===== src/rtl/interruption_pkg.sv =====
// Shared types and constants for the task-clock interruption controller.
package interruption_pkg;

  localparam int unsigned DefCntW  = 64;
  localparam int unsigned DefNumBp = 4;
  localparam int unsigned DefStepW = 16;

  typedef enum logic [1:0] {
    StRun  = 2'd0,
    StStep = 2'd1,
    StHalt = 2'd2
  } state_e;

  // halt_cause bit positions, as offsets above the NUM_BP breakpoint-hit bits
  localparam int unsigned CauseBrkOfs  = 0;
  localparam int unsigned CauseStepOfs = 1;

endpackage


===== src/rtl/clk_gate_cell.sv =====
// Glitch-free clock gate: BUFGCE on the FPGA target, equivalent behavioural model otherwise.
module clk_gate_cell (
  input  logic sys_clk,
  input  logic task_clk_ce,
  output logic task_clk
);

`ifdef USE_BUFGCE
  BUFGCE u_bufgce (
    .I  (sys_clk),
    .CE (task_clk_ce),
    .O  (task_clk)
  );
`else
  // Enable is captured while the clock is low, so the output never produces a runt pulse.
  logic ce_lo_q;

  always_ff @(negedge sys_clk) begin
    ce_lo_q <= task_clk_ce;
  end

  assign task_clk = sys_clk & ce_lo_q;
`endif

endmodule


===== src/rtl/interruption_ctrl.sv =====
// Task-clock controller: run/step/halt FSM with cycle-count breakpoints and external break.
module interruption_ctrl
  import interruption_pkg::*;
#(
  parameter int unsigned CNT_W  = DefCntW,
  parameter int unsigned NUM_BP = DefNumBp,
  parameter int unsigned STEP_W = DefStepW
) (
  input  logic                    sys_clk,
  input  logic                    sys_rst,
  input  logic                    clk_en,
  input  logic                    difftest_break,
  input  logic [NUM_BP*CNT_W-1:0] bp_value,
  input  logic [NUM_BP-1:0]       bp_arm,
  input  logic [NUM_BP-1:0]       bp_disarm,
  input  logic                    resume,
  input  logic                    step_req,
  input  logic [STEP_W-1:0]       step_n,
  output logic                    task_clk,
  output logic                    task_clk_ce,
  output logic [1:0]              state,
  output logic [NUM_BP+1:0]       halt_cause,
  output logic [CNT_W-1:0]        cycle_count,
  output logic [NUM_BP-1:0]       armed,
  output logic                    cnt_ovf
);

  localparam logic [NUM_BP+1:0] StepDoneCause = (NUM_BP+2)'(1) << (NUM_BP + CauseStepOfs);
  localparam logic [STEP_W-1:0] StepOne       = STEP_W'(1);

  logic [1:0]        state_q;
  logic [CNT_W-1:0]  cnt_q;
  logic [STEP_W-1:0] step_rem_q;
  logic [NUM_BP+1:0] cause_q;
  logic [NUM_BP-1:0] armed_q, armed_d;
  logic              ovf_q;
  logic              brk_q;

  logic [NUM_BP-1:0] hit;
  logic              running;
  logic              ce;

  always_comb begin
    hit = '0;
    for (int i = 0; i < int'(NUM_BP); i++) begin
      hit[i] = armed_q[i] & (cnt_q == bp_value[i*CNT_W +: CNT_W]);
    end
  end

  assign running = (state_q == StRun) || (state_q == StStep);
  assign ce      = ~sys_rst & clk_en & running & ~|hit & ~brk_q;

  // Hit channels auto-disarm on the halt they cause; an arm pulse still wins.
  always_comb begin
    armed_d = armed_q;
    if (clk_en && running) begin
      armed_d = armed_d & ~hit;
    end
    armed_d = (armed_d & ~bp_disarm) | bp_arm;
  end

  always_ff @(posedge sys_clk) begin
    if (sys_rst) begin
      state_q    <= StRun;
      cnt_q      <= '0;
      step_rem_q <= '0;
      cause_q    <= '0;
      armed_q    <= '0;
      ovf_q      <= 1'b0;
      brk_q      <= 1'b0;
    end else begin
      brk_q   <= difftest_break;
      armed_q <= armed_d;
      if (ce) begin
        cnt_q <= cnt_q + 1'b1;
        if (&cnt_q) begin
          ovf_q <= 1'b1;
        end
      end
      if (state_q == 2'd3) begin
        state_q <= StHalt;
      end else if (clk_en) begin
        if (running && (|hit || brk_q)) begin
          state_q <= StHalt;
          cause_q <= {1'b0, brk_q, hit};
        end else if (state_q == StStep && ce) begin
          step_rem_q <= step_rem_q - 1'b1;
          if (step_rem_q == StepOne) begin
            state_q <= StHalt;
            cause_q <= StepDoneCause;
          end
        end else if (state_q == StHalt && !brk_q) begin
          if (step_req) begin
            step_rem_q <= (step_n == '0) ? StepOne : step_n;
            state_q    <= StStep;
            cause_q    <= '0;
          end else if (resume) begin
            state_q <= StRun;
            cause_q <= '0;
          end
        end
      end
    end
  end

  assign task_clk_ce = ce;
  assign state       = state_q;
  assign halt_cause  = cause_q;
  assign cycle_count = cnt_q;
  assign armed       = armed_q;
  assign cnt_ovf     = ovf_q;

  clk_gate_cell u_clk_gate (
    .sys_clk     (sys_clk),
    .task_clk_ce (ce),
    .task_clk    (task_clk)
  );

endmodule


===== config.mk =====
export PLATFORM = ihp-sg13g2
export DESIGN_NAME = interruption_ctrl
export DESIGN_NICKNAME = d
export VERILOG_FILES = /design/src/rtl/interruption_pkg.sv /design/src/rtl/clk_gate_cell.sv /design/src/rtl/interruption_ctrl.sv
export SDC_FILE = /design/constraint.sdc
export NUM_CORES = 1
export LEC_CHECK = 0
export BUFFER_PORTS_ARGS = -buffer_cell sg13g2_buf_2
export CORE_UTILIZATION = 57
export CTS_BUF_LIST = sg13g2_buf_16
export DETAILED_ROUTE_END_ITERATION = 7
export GPL_ROUTABILITY_DRIVEN = 0
export PLACE_DENSITY_LB_ADDON = 0.15
export SYNTH_ARGS = -nofsm -noshare
export SYNTH_HDL_FRONTEND = slang
export SYNTH_HIERARCHICAL = 1
export SYNTH_SLANG_ARGS = --single-unit

===== constraint.sdc =====
create_clock -name sys_clk -period 4.2 [get_ports sys_clk]
set_clock_uncertainty 0.2 [all_clocks]
set_input_delay 0.42 -clock sys_clk [delete_from_list [all_inputs] [get_ports sys_clk]]
set_output_delay 0.42 -clock sys_clk [all_outputs]
set_load 0.01 [all_outputs]

===== ihp-sg13g2_excerpts/config.mk =====
# Excerpt of ihp-sg13g2/config.mk
# A value set with ?= is a default, which the design's own settings replace.
export DONT_USE_CELLS += \
sg13g2_lgcp_1 \
sg13g2_sighold \
sg13g2_slgcp_1 \
sg13g2_dfrbp_2
export IO_PLACER_V ?= Metal2
export IO_PLACER_H ?= Metal3
export CORE_MARGIN ?= 17.5
export PLACE_DENSITY ?= 0.65
export MIN_ROUTING_LAYER    ?= Metal2
export MAX_ROUTING_LAYER    ?= Metal5

===== ihp-sg13g2_excerpts/tech.lef =====
# Excerpt of ihp-sg13g2/lef/sg13g2_tech.lef
LAYER Metal2
  TYPE ROUTING ;
  DIRECTION VERTICAL ;
  PITCH 0.48 ;
  WIDTH 0.20 ;
END Metal2
LAYER Metal3
  TYPE ROUTING ;
  DIRECTION HORIZONTAL ;
  PITCH 0.42 ;
  WIDTH 0.20 ;
END Metal3
LAYER Metal4
  TYPE ROUTING ;
  DIRECTION VERTICAL ;
  PITCH 0.48 ;
  WIDTH 0.20 ;
END Metal4
LAYER Metal5
  TYPE ROUTING ;
  DIRECTION HORIZONTAL ;
  PITCH 0.42 ;
  WIDTH 0.20 ;
END Metal5
# Excerpt of ihp-sg13g2/lef/sg13g2_stdcell.lef
SITE CoreSite
  CLASS CORE ;
  SIZE 0.48 BY 3.78 ;
END CoreSite

===== ihp-sg13g2_excerpts/setRC.tcl =====
# Excerpt of ihp-sg13g2/setRC.tcl
# Resistance in kohm and capacitance in pF, per um of wire. Final timing uses extracted values instead.
set_layer_rc -layer Metal2 -resistance 2.53519E-03 -capacitance 1.69121E-04
set_layer_rc -layer Metal3 -resistance 1.54329E-03 -capacitance 1.82832E-04
set_layer_rc -layer Metal4 -resistance 6.31424E-04 -capacitance 1.66454E-04
set_layer_rc -layer Metal5 -resistance 6.84051E-04 -capacitance 8.57431E-05
set_wire_rc -signal -resistance 2.07259E-03 -capacitance 1.73072E-04
set_wire_rc -clock -resistance 2.48603E-03 -capacitance 1.44812E-04

===== ihp-sg13g2_excerpts/cells.lib =====
/* An excerpt, not the whole library; the values are those that the flow read. Cells: for some kinds
   of gate, the type with the most instances after synthesis of run 1. The tables are samples, cut
   to their first index points. Everything else is left out. */
/* ihp-sg13g2/lib/sg13g2_stdcell_typ_1p20V_25C.lib */
library (sg13g2_stdcell_typ_1p20V_25C) {
  delay_model : table_lookup;
  capacitive_load_unit (1,pf);
  leakage_power_unit : "1pW";
  time_unit : "1ns";
  voltage_unit : "1V";
  nom_temperature : 25;
  nom_voltage : 1.2;
  operating_conditions (sg13g2_stdcell_typ_1p20V_25C) {
    process : 1;
    temperature : 25;
    voltage : 1.2;
  }
  power_lut_template (POWER_7x7ds1) {
    variable_1 : input_transition_time;
    variable_2 : total_output_net_capacitance;
  }
  power_lut_template (passive_POWER_7x1ds1) {
    variable_1 : input_transition_time;
  }
  cell (sg13g2_dfrbpq_1) {
    area : 48.9888;
    cell_leakage_power : 510.516;
    pin (Q) {
      direction : "output";
      function : "IQ";
    }
    pin (CLK) {
      direction : "input";
      capacitance : 0.00276968;
      rise_capacitance : 0.00296935;
      fall_capacitance : 0.00253673;
      internal_power () {
        rise_power (passive_POWER_7x1ds1) {
          index_1 ("0.0186, 0.0966, 0.174");
          values ( \
            "0.0110468, 0.0106605, 0.0106869" \
          );
        }
      }
    }
    pin (D) {
      direction : "input";
      capacitance : 0.00141962;
      rise_capacitance : 0.00140953;
      fall_capacitance : 0.00142972;
    }
    pin (RESET_B) {
      direction : "input";
      capacitance : 0.00508666;
      rise_capacitance : 0.00509659;
      fall_capacitance : 0.00507838;
    }
    ff (IQ,IQN) {
      clear : "RESET_B'";
      clocked_on : "CLK";
      next_state : "D";
    }
  }
  cell (sg13g2_nand3_1) {
    area : 9.072;
    cell_leakage_power : 87.1848;
    pin (Y) {
      direction : "output";
      function : "!(A*B*C)";
    }
    pin (A) {
      direction : "input";
      capacitance : 0.00287977;
      rise_capacitance : 0.00291574;
      fall_capacitance : 0.0028438;
    }
    pin (B) {
      direction : "input";
      capacitance : 0.00300949;
      rise_capacitance : 0.00311491;
      fall_capacitance : 0.00290407;
    }
    pin (C) {
      direction : "input";
      capacitance : 0.00297917;
      rise_capacitance : 0.00310025;
      fall_capacitance : 0.00285809;
    }
  }
  cell (sg13g2_nor2_1) {
    area : 7.2576;
    cell_leakage_power : 82.9235;
    pin (Y) {
      direction : "output";
      function : "!(A+B)";
    }
    pin (A) {
      direction : "input";
      capacitance : 0.00304068;
      rise_capacitance : 0.00301218;
      fall_capacitance : 0.00306918;
    }
    pin (B) {
      direction : "input";
      capacitance : 0.00291906;
      rise_capacitance : 0.00299277;
      fall_capacitance : 0.00284534;
    }
  }
  cell (sg13g2_xor2_1) {
    area : 14.5152;
    cell_leakage_power : 184.817;
    pin (X) {
      direction : "output";
      function : "(A^B)";
      internal_power () {
        related_pin : "B";
        rise_power (POWER_7x7ds1) {
          index_1 ("0.0186, 0.0966, 0.174");
          index_2 ("0.001, 0.0234");
          values ( \
            "0.00742155, 0.00698425", \
            "0.00669373, 0.00663575", \
            "0.00653117, 0.00655329" \
          );
        }
      }
    }
    pin (A) {
      direction : "input";
      capacitance : 0.00574527;
      rise_capacitance : 0.00581365;
      fall_capacitance : 0.00567688;
    }
    pin (B) {
      direction : "input";
      capacitance : 0.00513561;
      rise_capacitance : 0.00521677;
      fall_capacitance : 0.00505445;
    }
  }
}

# [The excerpt's cells in the synthesized netlist of run 1]
[synth_cells_by_type] cell="xor2_1" count=291 area_um2=4223.9
[synth_cells_by_type] cell="dfrbpq_1" count=95 area_um2=4653.9
[synth_cells_by_type] cell="nor2_1" count=78 area_um2=566.1
[synth_cells_by_type] cell="nand3_1" count=50 area_um2=453.6
[synth_cells_by_type] cell="other types (32)" count=485 area_um2=5591.9
[synth_cells_by_type] cell="total" count=999 area_um2=15489.5

==> results.md, run 1 <==
- P_leak: 568.7 nW
- P&R area growth vs syn: 26.15%
- Mux cell area share after synthesis: 2.343%
- Yosys top cell by area: dfrbpq_1
- Crit path buffers/inverters: 1
- 1st-pass router iterations: 5
- Overall Global Routing Usage: 15.98%
- Fillers: around 1300
- XOR/XNOR Fraction of Synth Area: 28.77%
- Clock-pin slew on the worst setup and hold paths: 0.03 ns
- Synth top area share: a little under a third
- Crit-path leading delay family: simple AND/OR/NAND/NOR gates
- Cell-internal power: 2.062 mW
- Setup TNS: 0 ns
- Final Hold Vio Count: 0
- Top post-synthesis cells by count: xor2_1, dfrbpq_1, nor2_1
- Seq/Total Area, Yosys: between 30% and 40%
- CP Data Arrival Time: between 1.5 and 2 ns
- P_sw: 0.4158 mW
- N_taps: 0
- Die ar.: 39940 µm²
- Initial antenna violation count: 0
- Sequential power share: 50.1%
- Cell area after layout: around 20000 µm²
- Final count of negative-setup-slack endpoints: 0
- Ant diodes: 0
- Max-Cap Viols: 0
- Area fraction in compound gates after synthesis: 4.790%
- Hold_buf cts: 0
- RSZ-0062 raised after global routing: no
- Synthesized cell area: 15490 µm²
- Failing checks: fanout limit
- R2R setup slack: 0.17 ns
- Die H: about 200 µm
- Main combinational cell family by area after synthesis: XOR/XNOR gates
- CP Cell Sequence: buf_1 -> xor2_1 -> nor4_1 -> nand4_1 -> nor4_2 -> a22oi_1 -> and4_1
- Post_cts resized: 0
- ANT nets after route: 0
- Largest net degree at the start of global routing: 17
- Max-fanout violation count: 1
- Crit-path max FO: 7
- Top cells by area, synth: dfrbpq_1, xor2_1, nor4_1, buf_8, nor2_1
- Power Dens Cells: ~130 nW/µm²
- Chip Width: about 200 µm
- Clk pwr share: between 30% and 40%
- CP Capture Type: flop
- Setup Fix Bufs, Post-CTS: 0
- Synth Warn #: 4
- Logic gate share of total power: a little over 10%
- Drt via density: between 5 and 6
- Rows: 43
- Slew HR: between 80% and 90%
- Worst Tran Pin Value: approximately 0.46 ns
- Number of port buffers: 364
- Status: finished with violations
- Final wirelength: approximately 49000 µm
- Initial drt markers: about 630
- First-pass GRT wire length: between 60000 and 70000 µm
- Peak supply drop: between 1.5 and 2 mV
- Synth Instances: ~1000
- CP Class: reg -> reg
- Share of cells above drive strength 1: 27.26%
- Top_reg_cell synth: dfrbpq_1
- Slowest CP cell: nor4_2
- Core area: 26680 µm²
- Most numerous cell in the Yosys netlist: xor2_1
- Final #Nets: approximately 1800
- CP max stage delay: between 0.3 and 0.4 ns
- CTS tree: done
- Mapped Avg Cell Area: approximately 16 µm²
- Total grt overflow: 0
- Avg WL per Cell: about 33 µm
- Area occupied by multi-input gates: between 9000 and 10000 µm²
- Vias in the first global route: approximately 8600
- Post-synthesis simple-gate area fraction: 22.87%
- # DRC: 0
- Net Sw Frac: around 17%
- Critical Path Start Type: flop
- Fin. max-slew vios: 0
- Boundary Pins: roughly 370
- Initial core utilization: 58.05%
- Synth Register Bits: 95
- Hold Crit Class: reg -> reg
- Placement-stage cell area: about 19000 µm²
- Crit path required time: between 2 and 2.5 ns
- Cell Count, Final, Fillers Out: 1471
- Reg area: 4654 µm²
- Distinct cells, synth: 36
- Placed Cells incl. Taps: 1449
- DR vias: 8758
- Dpl hpwl: approximately 42000 µm
- Worst-Skew Late Latency: ~0.28 ns
==> final cells by class <==
| class | instances | area share (%) |
|---|---|---|
| multi-input combinational | 770 | 46.59 |
| tie | 95 | 3.529 |
| clock inverter | 3 | 0.08357 |
| sequential | 95 | 23.82 |
| timing repair buffer | 460 | 20.54 |
| clock buffer | 21 | 4.689 |
| inverter | 27 | 0.7522 |
==> cells by family after synthesis <==
kind of cell           after synthesis
AO/OA/AOI/OAI                       77
XOR/XNOR                           307
buffers and inverters              132
flip-flops                          95
multiplexers                        20
other                                2
AND/OR/NAND/NOR                    366
==> layer usage <==
metal | up-vias | global-route usage [%] | routed length (µm)
Metal5 | - | 0.07101 | 122
Metal4 | 6 | 1.643 | 3751
Metal3 | 434 | 24.91 | 21740
Metal2 | 4029 | 38.85 | 23630
Metal1 | 4289 | - | -
==> state kept, by name, indices dropped and copies added (netlist names) <==
signal and cells:
step_rem_q 16, state 2, cycle_count 64, cnt_ovf 1, brk_q 1, armed 4
u_clk_gate/ce_lo_q 1, halt_cause 6
==> power by group through the flow <==
stage	logic (mW)	registers [mW]	clock network, mW
3_5_place_dp	0.249	1.25	0.00413
5_1_grt	0.276	1.24	1.02
6_report	0.255	1.24	0.980
2_1_floorplan	0.123	1.25	0.00305
4_1_cts	0.250	1.24	0.985
3_3_place_gp	0.242	1.25	0.00413
==> worst min-delay path, cell delays in order (launching register included) <==
cell      delay, ns
dfrbpq_1       0.18
nand2_1        0.04
o21ai_1        0.05
==> cells in the final DEF, fill, tap and decap left out, types with 9 or more instances in the layout <==
master	count
mux2_1	20
buf_1	91
and4_1	12
nor2_1	78
nor4_1	76
o21ai_1	31
nand2b_1	9
buf_2	369
xnor2_1	16
nor2b_1	12
dfrbpq_1	95
nand4_1	43
nand3_1	50
tiehi	95
nand2_1	29
and2_1	22
inv_1	30
a21oi_1	35
buf_16	20
xor2_1	291
==> final timing paths <==
path	end	cells past startpoint	from
setup / recovery	u_clk_gate/ce_lo_q	7	cycle_count[63]
hold / removal	step_rem_q[10]	2	step_rem_q[10]
setup reg to reg	u_clk_gate/ce_lo_q	7	cycle_count[63]
hold reg to reg	step_rem_q[10]	2	step_rem_q[10]
==> metrics by stage <==
stage | hold slack (ns) | util [%] | total power [mW] | setup WS, ns
5_1_grt | 0.06355 | 73.23 | 2.543 | 0.09133
4_1_cts | 0.06921 | 73.23 | 2.477 | 0.1882
6_report | 0.09679 | 73.23 | 2.478 | 0.1704
2_1_floorplan | 0.07263 | - | 1.376 | 0.2235
3_3_place_gp | 0.09191 | 69.79 | 1.499 | 0.1143
3_5_place_dp | 0.09508 | 69.79 | 1.505 | 0.05452
Power figures use the tool's default switching activity.
==> run 2: changes to the inputs <==
--- a/config.mk
+++ b/config.mk
@@ -6,7 +6,9 @@
 export NUM_CORES = 1
 export LEC_CHECK = 0
 export BUFFER_PORTS_ARGS = -buffer_cell sg13g2_buf_2
-export CORE_UTILIZATION = 57
+export CELL_PAD_IN_SITES_DETAIL_PLACEMENT = 1
+export CELL_PAD_IN_SITES_GLOBAL_PLACEMENT = 1
+export CORE_UTILIZATION = 43
 export CTS_BUF_LIST = sg13g2_buf_16
 export DETAILED_ROUTE_END_ITERATION = 7
 export GPL_ROUTABILITY_DRIVEN = 0
==> run 2 against run 1 <==
Compared with the run above:
- the run still ends with fanout limit unresolved
- sequential share of layout area is 0.14 points higher
- non-clock buffer count down 15
- cell count fell by 1.0%
- critical path type unchanged
- critical endpoint unchanged
- largest power group unchanged
- highest routed layer is now Metal4
==> results.md, run 2 (synthesized netlist as in run 1, its figures left out) <==
- Status: finished with violations
- Number of port buffers: 364 (unchanged)
- Boundary Pins: 365 (unchanged)
- Max-Cap Viols: 0 (unchanged)
- Max-fanout violation count: 1 (unchanged)
- R2R setup slack: 0.09 ns (-0.08 ns)
- Final count of negative-setup-slack endpoints: 0 (unchanged)
- Worst slack, placed: 0.02623 ns (-0.02829 ns)
- N_taps: 0 (unchanged)
- Cell area after layout: 19430 µm² (-0.58%)
- Vias in the first global route: 8736 (+1.1%)
- Power Dens Cells: 128.6 nW/µm² (+1.4%)
- Initial core utilization: 44.22% (-14 points)
- P&R area growth vs syn: 25.42%
- Worst-Skew Late Latency: 0.28 ns (about the same)
- 1st-pass router iterations: 4 (-1)
- Dpl hpwl: 46510 µm (+12%)
- P_leak: 936.3 nW (+65%)
- Net Sw Frac: 17.41% (+0.64 points)
- Drt via density: 5.910 (-0.73%)
- Cell-internal power: 2.062 mW (about the same)
- Die ar.: 50530 µm² (+27%)
- Critical Path Start Type: flop
- Final wirelength: 54320 µm (+10%)
- RSZ-0062 raised after global routing: no
- Fin util: 55.46% (-18 points)
- Largest net degree at the start of global routing: 17 (unchanged)
- Sequential power share: 49.8% (-0.3 points)
- Overall Global Routing Usage: 13.90% (-2.1 points)
- Commonest cells after routing, fill and taps aside: buf_2, xor2_1, dfrbpq_1, tiehi, buf_1
- Slew HR: 79.28% (-2.5 points)
- Crit-path max FO: 8 (+1)
- CP Capture Type: flop
- Clk pwr share: 39.9% (+0.3 points)
- Total grt overflow: 0 (unchanged)
- Final #Nets: 1742 (-0.85%)
- Final Hold Vio Count: 0 (unchanged)
- Logic gate share of total power: 10.3% (about the same)
- CP Launch Point: cycle_count[60]
- Post-route setup slack: 0.09457 ns (-0.07582 ns)
- Worst Tran Pin Value: 0.5196 ns (+0.06178 ns)
- Die H: 224.8 µm (+12%)
- Crit path required time: 2.09 ns (about the same)
- Crit-path leading delay family: simple AND/OR/NAND/NOR gates
- Peak supply drop: 3.883 mV (+120%)
- Crit path buffers/inverters: 0 (-1)
- WHS Path Cells: 2 (unchanged)
- Ant diodes: 0 (unchanged)
- Setup TNS: 0 ns (unchanged)
- Hold Crit Class: in -> reg
- Failing checks: fanout limit
- Setup Fix Bufs, Post-CTS: 0 (unchanged)
- Fin. max-slew vios: 0 (unchanged)
- ANT nets after route: 0 (unchanged)
- CP Class: reg -> reg
- Share of cells above drive strength 1: 27.27% (about the same)
- P_sw: 0.4349 mW (+4.6%)
- Slowest CP cell: dfrbpq_1
- Initial antenna violation count: 0 (unchanged)
- Rows: 49 (+14%)
- # DRC: 0 (unchanged)
- Worst r2r src: cycle_count[60]
- Commonest non-fill, non-tap cell in the layout: buf_2
- First-pass GRT wire length: 75320 µm (+9.4%)
- Initial drt markers: 562 (-11%)
- WP depth: 6 (-1)
- Worst reg2reg endpoint: u_clk_gate/ce_lo_q
- Chip Width: 224.8 µm (+12%)
- Avg WL per Cell: 37.31 µm (+11%)
- Fillers: 2506 (+94%)
- Clock-pin slew on the worst setup and hold paths: 0.03 ns (about the same)
- CP Cell Sequence: xor2_1 -> nor4_1 -> nand4_1 -> nor4_2 -> nand2_1 -> and4_1
- Placement-stage cell area: 18500 µm² (-0.66%)
- Cell count of the worst reg-to-reg path: 6 (-1)
- Crit path to: u_clk_gate/ce_lo_q
- Largest register FFs: 64 (unchanged)
- DR vias: 8605 (-1.7%)
- CP Data Arrival Time: 1.99 ns (+0.06 ns)
- CTS tree: done
- CP max stage delay: 0.38 ns (+0.07 ns)
- Core area: 35030 µm² (+31%)
[run 2: changes by cell type in the layout (fill, tap and decap cells not counted)]
cell,previous run,this run
buf_4,1,0
nor4_1,76,75
buf_1,91,81
buf_2,369,365
nor4_2,4,5
[run 2: routing by layer]
metal   GRT usage (%)  wire length (µm)
Metal4         0.6142              2012
Metal3          21.74             24020
Metal5              0                 0
Metal2          34.68             28290
[run 2: layout make-up]
class	instances	area, µm²	area share (%)
multi-input combinational	770	9114	46.91
sequential	95	4654	23.96
timing repair buffer	445	3890	20.02
clock buffer	21	916.3	4.717
tie	95	689.5	3.549
inverter	27	147.0	0.7565
clock inverter	3	16.33	0.08406
[run 2: timing repair]
action | 4_1_cts | 5_1_grt
endpoints found under the setup margin | 0 | 1
gates resized for setup | 0 | 1
hold buffers | 0 | 0
[run 2: stage by stage]
step                hold slack [ns]  instances  total power [mW]
floorplan                   0.07263       1092             1.376
global placement             0.1009       1434             1.504
detailed placement           0.1054       1434             1.511
CTS                         0.05241       1456             2.504
global route                0.06219       1456             2.564
finish                      0.09735       1456             2.498
[run 2: power by group through the flow]
stage / logic (mW) / registers (mW) / clock network, mW
2_1_floorplan: 0.123 / 1.25 / 0.00305
3_3_place_gp: 0.247 / 1.25 / 0.00413
3_5_place_dp: 0.254 / 1.25 / 0.00413
4_1_cts: 0.255 / 1.24 / 1.01
5_1_grt: 0.281 / 1.24 / 1.04
6_report: 0.258 / 1.24 / 0.996
[run 2: how the worst min path moves through the flow]
| stage | from | end |
|---|---|---|
| 3_5_place_dp | step_rem_q[10] | step_rem_q[10] |
| 3_3_place_gp | step_rem_q[9] | step_rem_q[9] |
| 6_report | difftest_break | brk_q |
| 2_1_floorplan | step_rem_q[10] | step_rem_q[10] |
| 4_1_cts | difftest_break | brk_q |
| 5_1_grt | difftest_break | brk_q |
==> run 3: changes to the inputs <==
--- a/config.mk
+++ b/config.mk
@@ -13,6 +13,7 @@
 export DETAILED_ROUTE_END_ITERATION = 7
 export GPL_ROUTABILITY_DRIVEN = 0
 export PLACE_DENSITY_LB_ADDON = 0.15
+export REMOVE_ABC_BUFFERS = 1
 export SYNTH_ARGS = -nofsm -noshare
 export SYNTH_HDL_FRONTEND = slang
 export SYNTH_HIERARCHICAL = 1
==> run 3 against run 2 <==
Compared with the run above:
- the flow still finishes with violations (fanout limit)
- total power up 0.12%
- clock power about the same
- combinational power up 2%
- critical path depth up 2
- count of clock-buffer cells in the layout unchanged
- critical endpoint unchanged
==> results.md, run 3 (synthesized netlist as in run 1, its figures left out) <==
- Status: finished with violations
- Failing checks: fanout limit
- Vias in the first global route: 8951 (+2.5%)
- Reg area: 4654 µm² (unchanged)
- Fin. max-slew vios: 0 (unchanged)
- Clock-pin slew on the worst setup and hold paths: 0.03 ns (about the same)
- # DRC: 0 (unchanged)
- Overall Global Routing Usage: 14.32% (+0.42 points)
- Crit path required time: 2.10 ns (about the same)
- CTS tree: done
- Worst Tran Pin Value: 0.4077 ns (-0.1119 ns)
- Max-fanout violation count: 1 (unchanged)
- Worst hold path endpoint: brk_q
- Crit-path max FO: 7 (-1)
- DR vias: 8555 (-0.58%)
- ANT nets after route: 0 (unchanged)
- Worst reg2reg endpoint: u_clk_gate/ce_lo_q
- Worst r2r src: cycle_count[60]
- Peak supply drop: 4.136 mV (+6.5%)
- Share of cells above drive strength 1: 27.43% (+0.16 points)
- First-pass GRT wire length: 77310 µm (+2.6%)
- Cell-internal power: 2.062 mW (about the same)
- Die H: 224.8 µm (unchanged)
- Sequential power share: 49.7% (about the same)
- CP Capture Type: flop
- P_leak: 918.0 nW (-2.0%)
- 1st-pass router iterations: 4 (unchanged)
- Max-Cap Viols: 0 (unchanged)
- R2R setup slack: 0.14 ns (+0.05 ns)
- Drt via density: 5.765 (-2.5%)
- Final #Nets: 1770 (+1.6%)
- CP Cell Sequence: buf_2 -> xor2_1 -> nor4_1 -> buf_1 -> nand4_1 -> nor4_2 -> nand2_1 -> and4_1
- WHS Path Cells: 2 (unchanged)
- CP Class: reg -> reg
- Initial antenna violation count: 0 (unchanged)
- Initial drt markers: 507 (-9.8%)
- Commonest non-fill, non-tap cell in the layout: buf_2
- Largest register FFs: 64 (unchanged)
- RSZ-0062 raised after global routing: no
- Slew HR: 83.74% (+4.5 points)
- Cell count of the worst reg-to-reg path: 8 (+2)
- WHS: 0.08522 ns (-0.01212 ns)
- Avg WL per Cell: 37.25 µm (-0.16%)
- Total grt overflow: 0 (unchanged)
- Clk pwr share: 39.8% (about the same)
- Commonest cells after routing, fill and taps aside: buf_2, xor2_1, buf_1, dfrbpq_1, tiehi
- Area occupied by multi-input gates: 9114 µm² (unchanged)
- Slowest CP cell: dfrbpq_1
- Chip Width: 224.8 µm (unchanged)
- CP Data Arrival Time: 1.96 ns (-0.03 ns)
- Boundary Pins: 365 (unchanged)
- Core area: 35030 µm² (unchanged)
- Fillers: 2542 (+1.4%)
- Final count of negative-setup-slack endpoints: 0 (unchanged)
- Critical Path Start Type: flop
- Worst-Skew Late Latency: 0.29 ns (about the same)
- CP max stage delay: 0.34 ns (-0.04 ns)
- Final wirelength: 55280 µm (+1.8%)
- Logic gate share of total power: 10.5% (+0.2 points)
- N_taps: 0 (unchanged)
- Placement-stage cell area: 18740 µm² (+1.3%)
- Number of port buffers: 364 (unchanged)
- Die ar.: 50530 µm² (unchanged)
- Net Sw Frac: 17.51% (+0.096 points)
- Cell area after layout: 19670 µm² (+1.3%)
- Initial core utilization: 44.22% (unchanged)
- P&R area growth vs syn: 27.01%
- Rows: 49 (unchanged)
- Largest net degree at the start of global routing: 17 (unchanged)
- Final Hold Vio Count: 0 (unchanged)
- Dpl hpwl: 46970 µm (+1.0%)
- Fin util: 56.16% (+0.70 points)
- Ant diodes: 0 (unchanged)
- P_sw: 0.4379 mW (+0.67%)
- Hold_sp: difftest_break
- Power Dens Cells: 127.1 nW/µm² (-1.1%)
- Hold Crit Class: in -> reg
## run 3: cell count changes in the layout (fill, tap and decap cells not counted), sizes merged
cell  change
buf      +28
## run 3: power groups by stage
stage	Sequential (mW)	Clock (mW)	Combinational [mW]
after floorplan	1.25	0.00305	0.107
after global placement	1.25	0.00413	0.250
after detailed placement	1.25	0.00413	0.257
after CTS	1.24	1.01	0.257
after global routing	1.24	1.04	0.284
final	1.24	0.996	0.262
## run 3: worst max-delay path by stage
stage	startpoint	to	depth (start not counted)
finish	cycle_count[60]	u_clk_gate/ce_lo_q	8
global placement	bp_value[157]	u_clk_gate/ce_lo_q	7
global route	cycle_count[60]	u_clk_gate/ce_lo_q	8
CTS	cycle_count[62]	u_clk_gate/ce_lo_q	7
floorplan	bp_value[61]	u_clk_gate/ce_lo_q	6
detailed placement	bp_value[157]	u_clk_gate/ce_lo_q	7
## run 3: per-stage QoR
stage | setup slack [ns] | power [mW] | std cells | setup TNS (ns)
2_1_floorplan | -0.01198 | 1.362 | 988 | -0.01198
3_3_place_gp | 0.02574 | 1.507 | 1462 | 0
3_5_place_dp | 0.02243 | 1.513 | 1462 | 0
4_1_cts | 0.05444 | 2.509 | 1484 | 0
5_1_grt | 0.04485 | 2.571 | 1484 | 0
6_report | 0.1429 | 2.501 | 1484 | 0
## run 3: critical path: cells and delay by family, from the launching register on
family                 cells  cell delay [ns]
XOR/XNOR                   1             0.07
flip-flops                 1             0.34
buffers and inverters      2             0.32
AND/OR/NAND/NOR            5             0.95
## run 3: final cells by class
type,count,share of cell area (%)
Tie cell,95,3.505
Clock inverter,3,0.08300
Multi-Input combinational cell,770,46.32
Inverter,27,0.7470
Sequential cell,95,23.66
Clock buffer,21,4.657
Timing Repair Buffer,473,21.03
## run 3: per-layer routing
metal	vias to the layer above	wire [µm]	share of wire, %	global-route usage [%]
Metal1	4324	-	-	-
Metal2	4002	29260	53	35.78
Metal3	223	24100	44	22.44
Metal4	6	1852	3.4	0.5104
Metal5	-	72	0.13	0
## run 3: timing repair
item	4_1_cts	5_1_grt
setup buffers	0	0
hold buffers	0	0
gates resized for setup	0	1
setup endpoints to repair	0	1
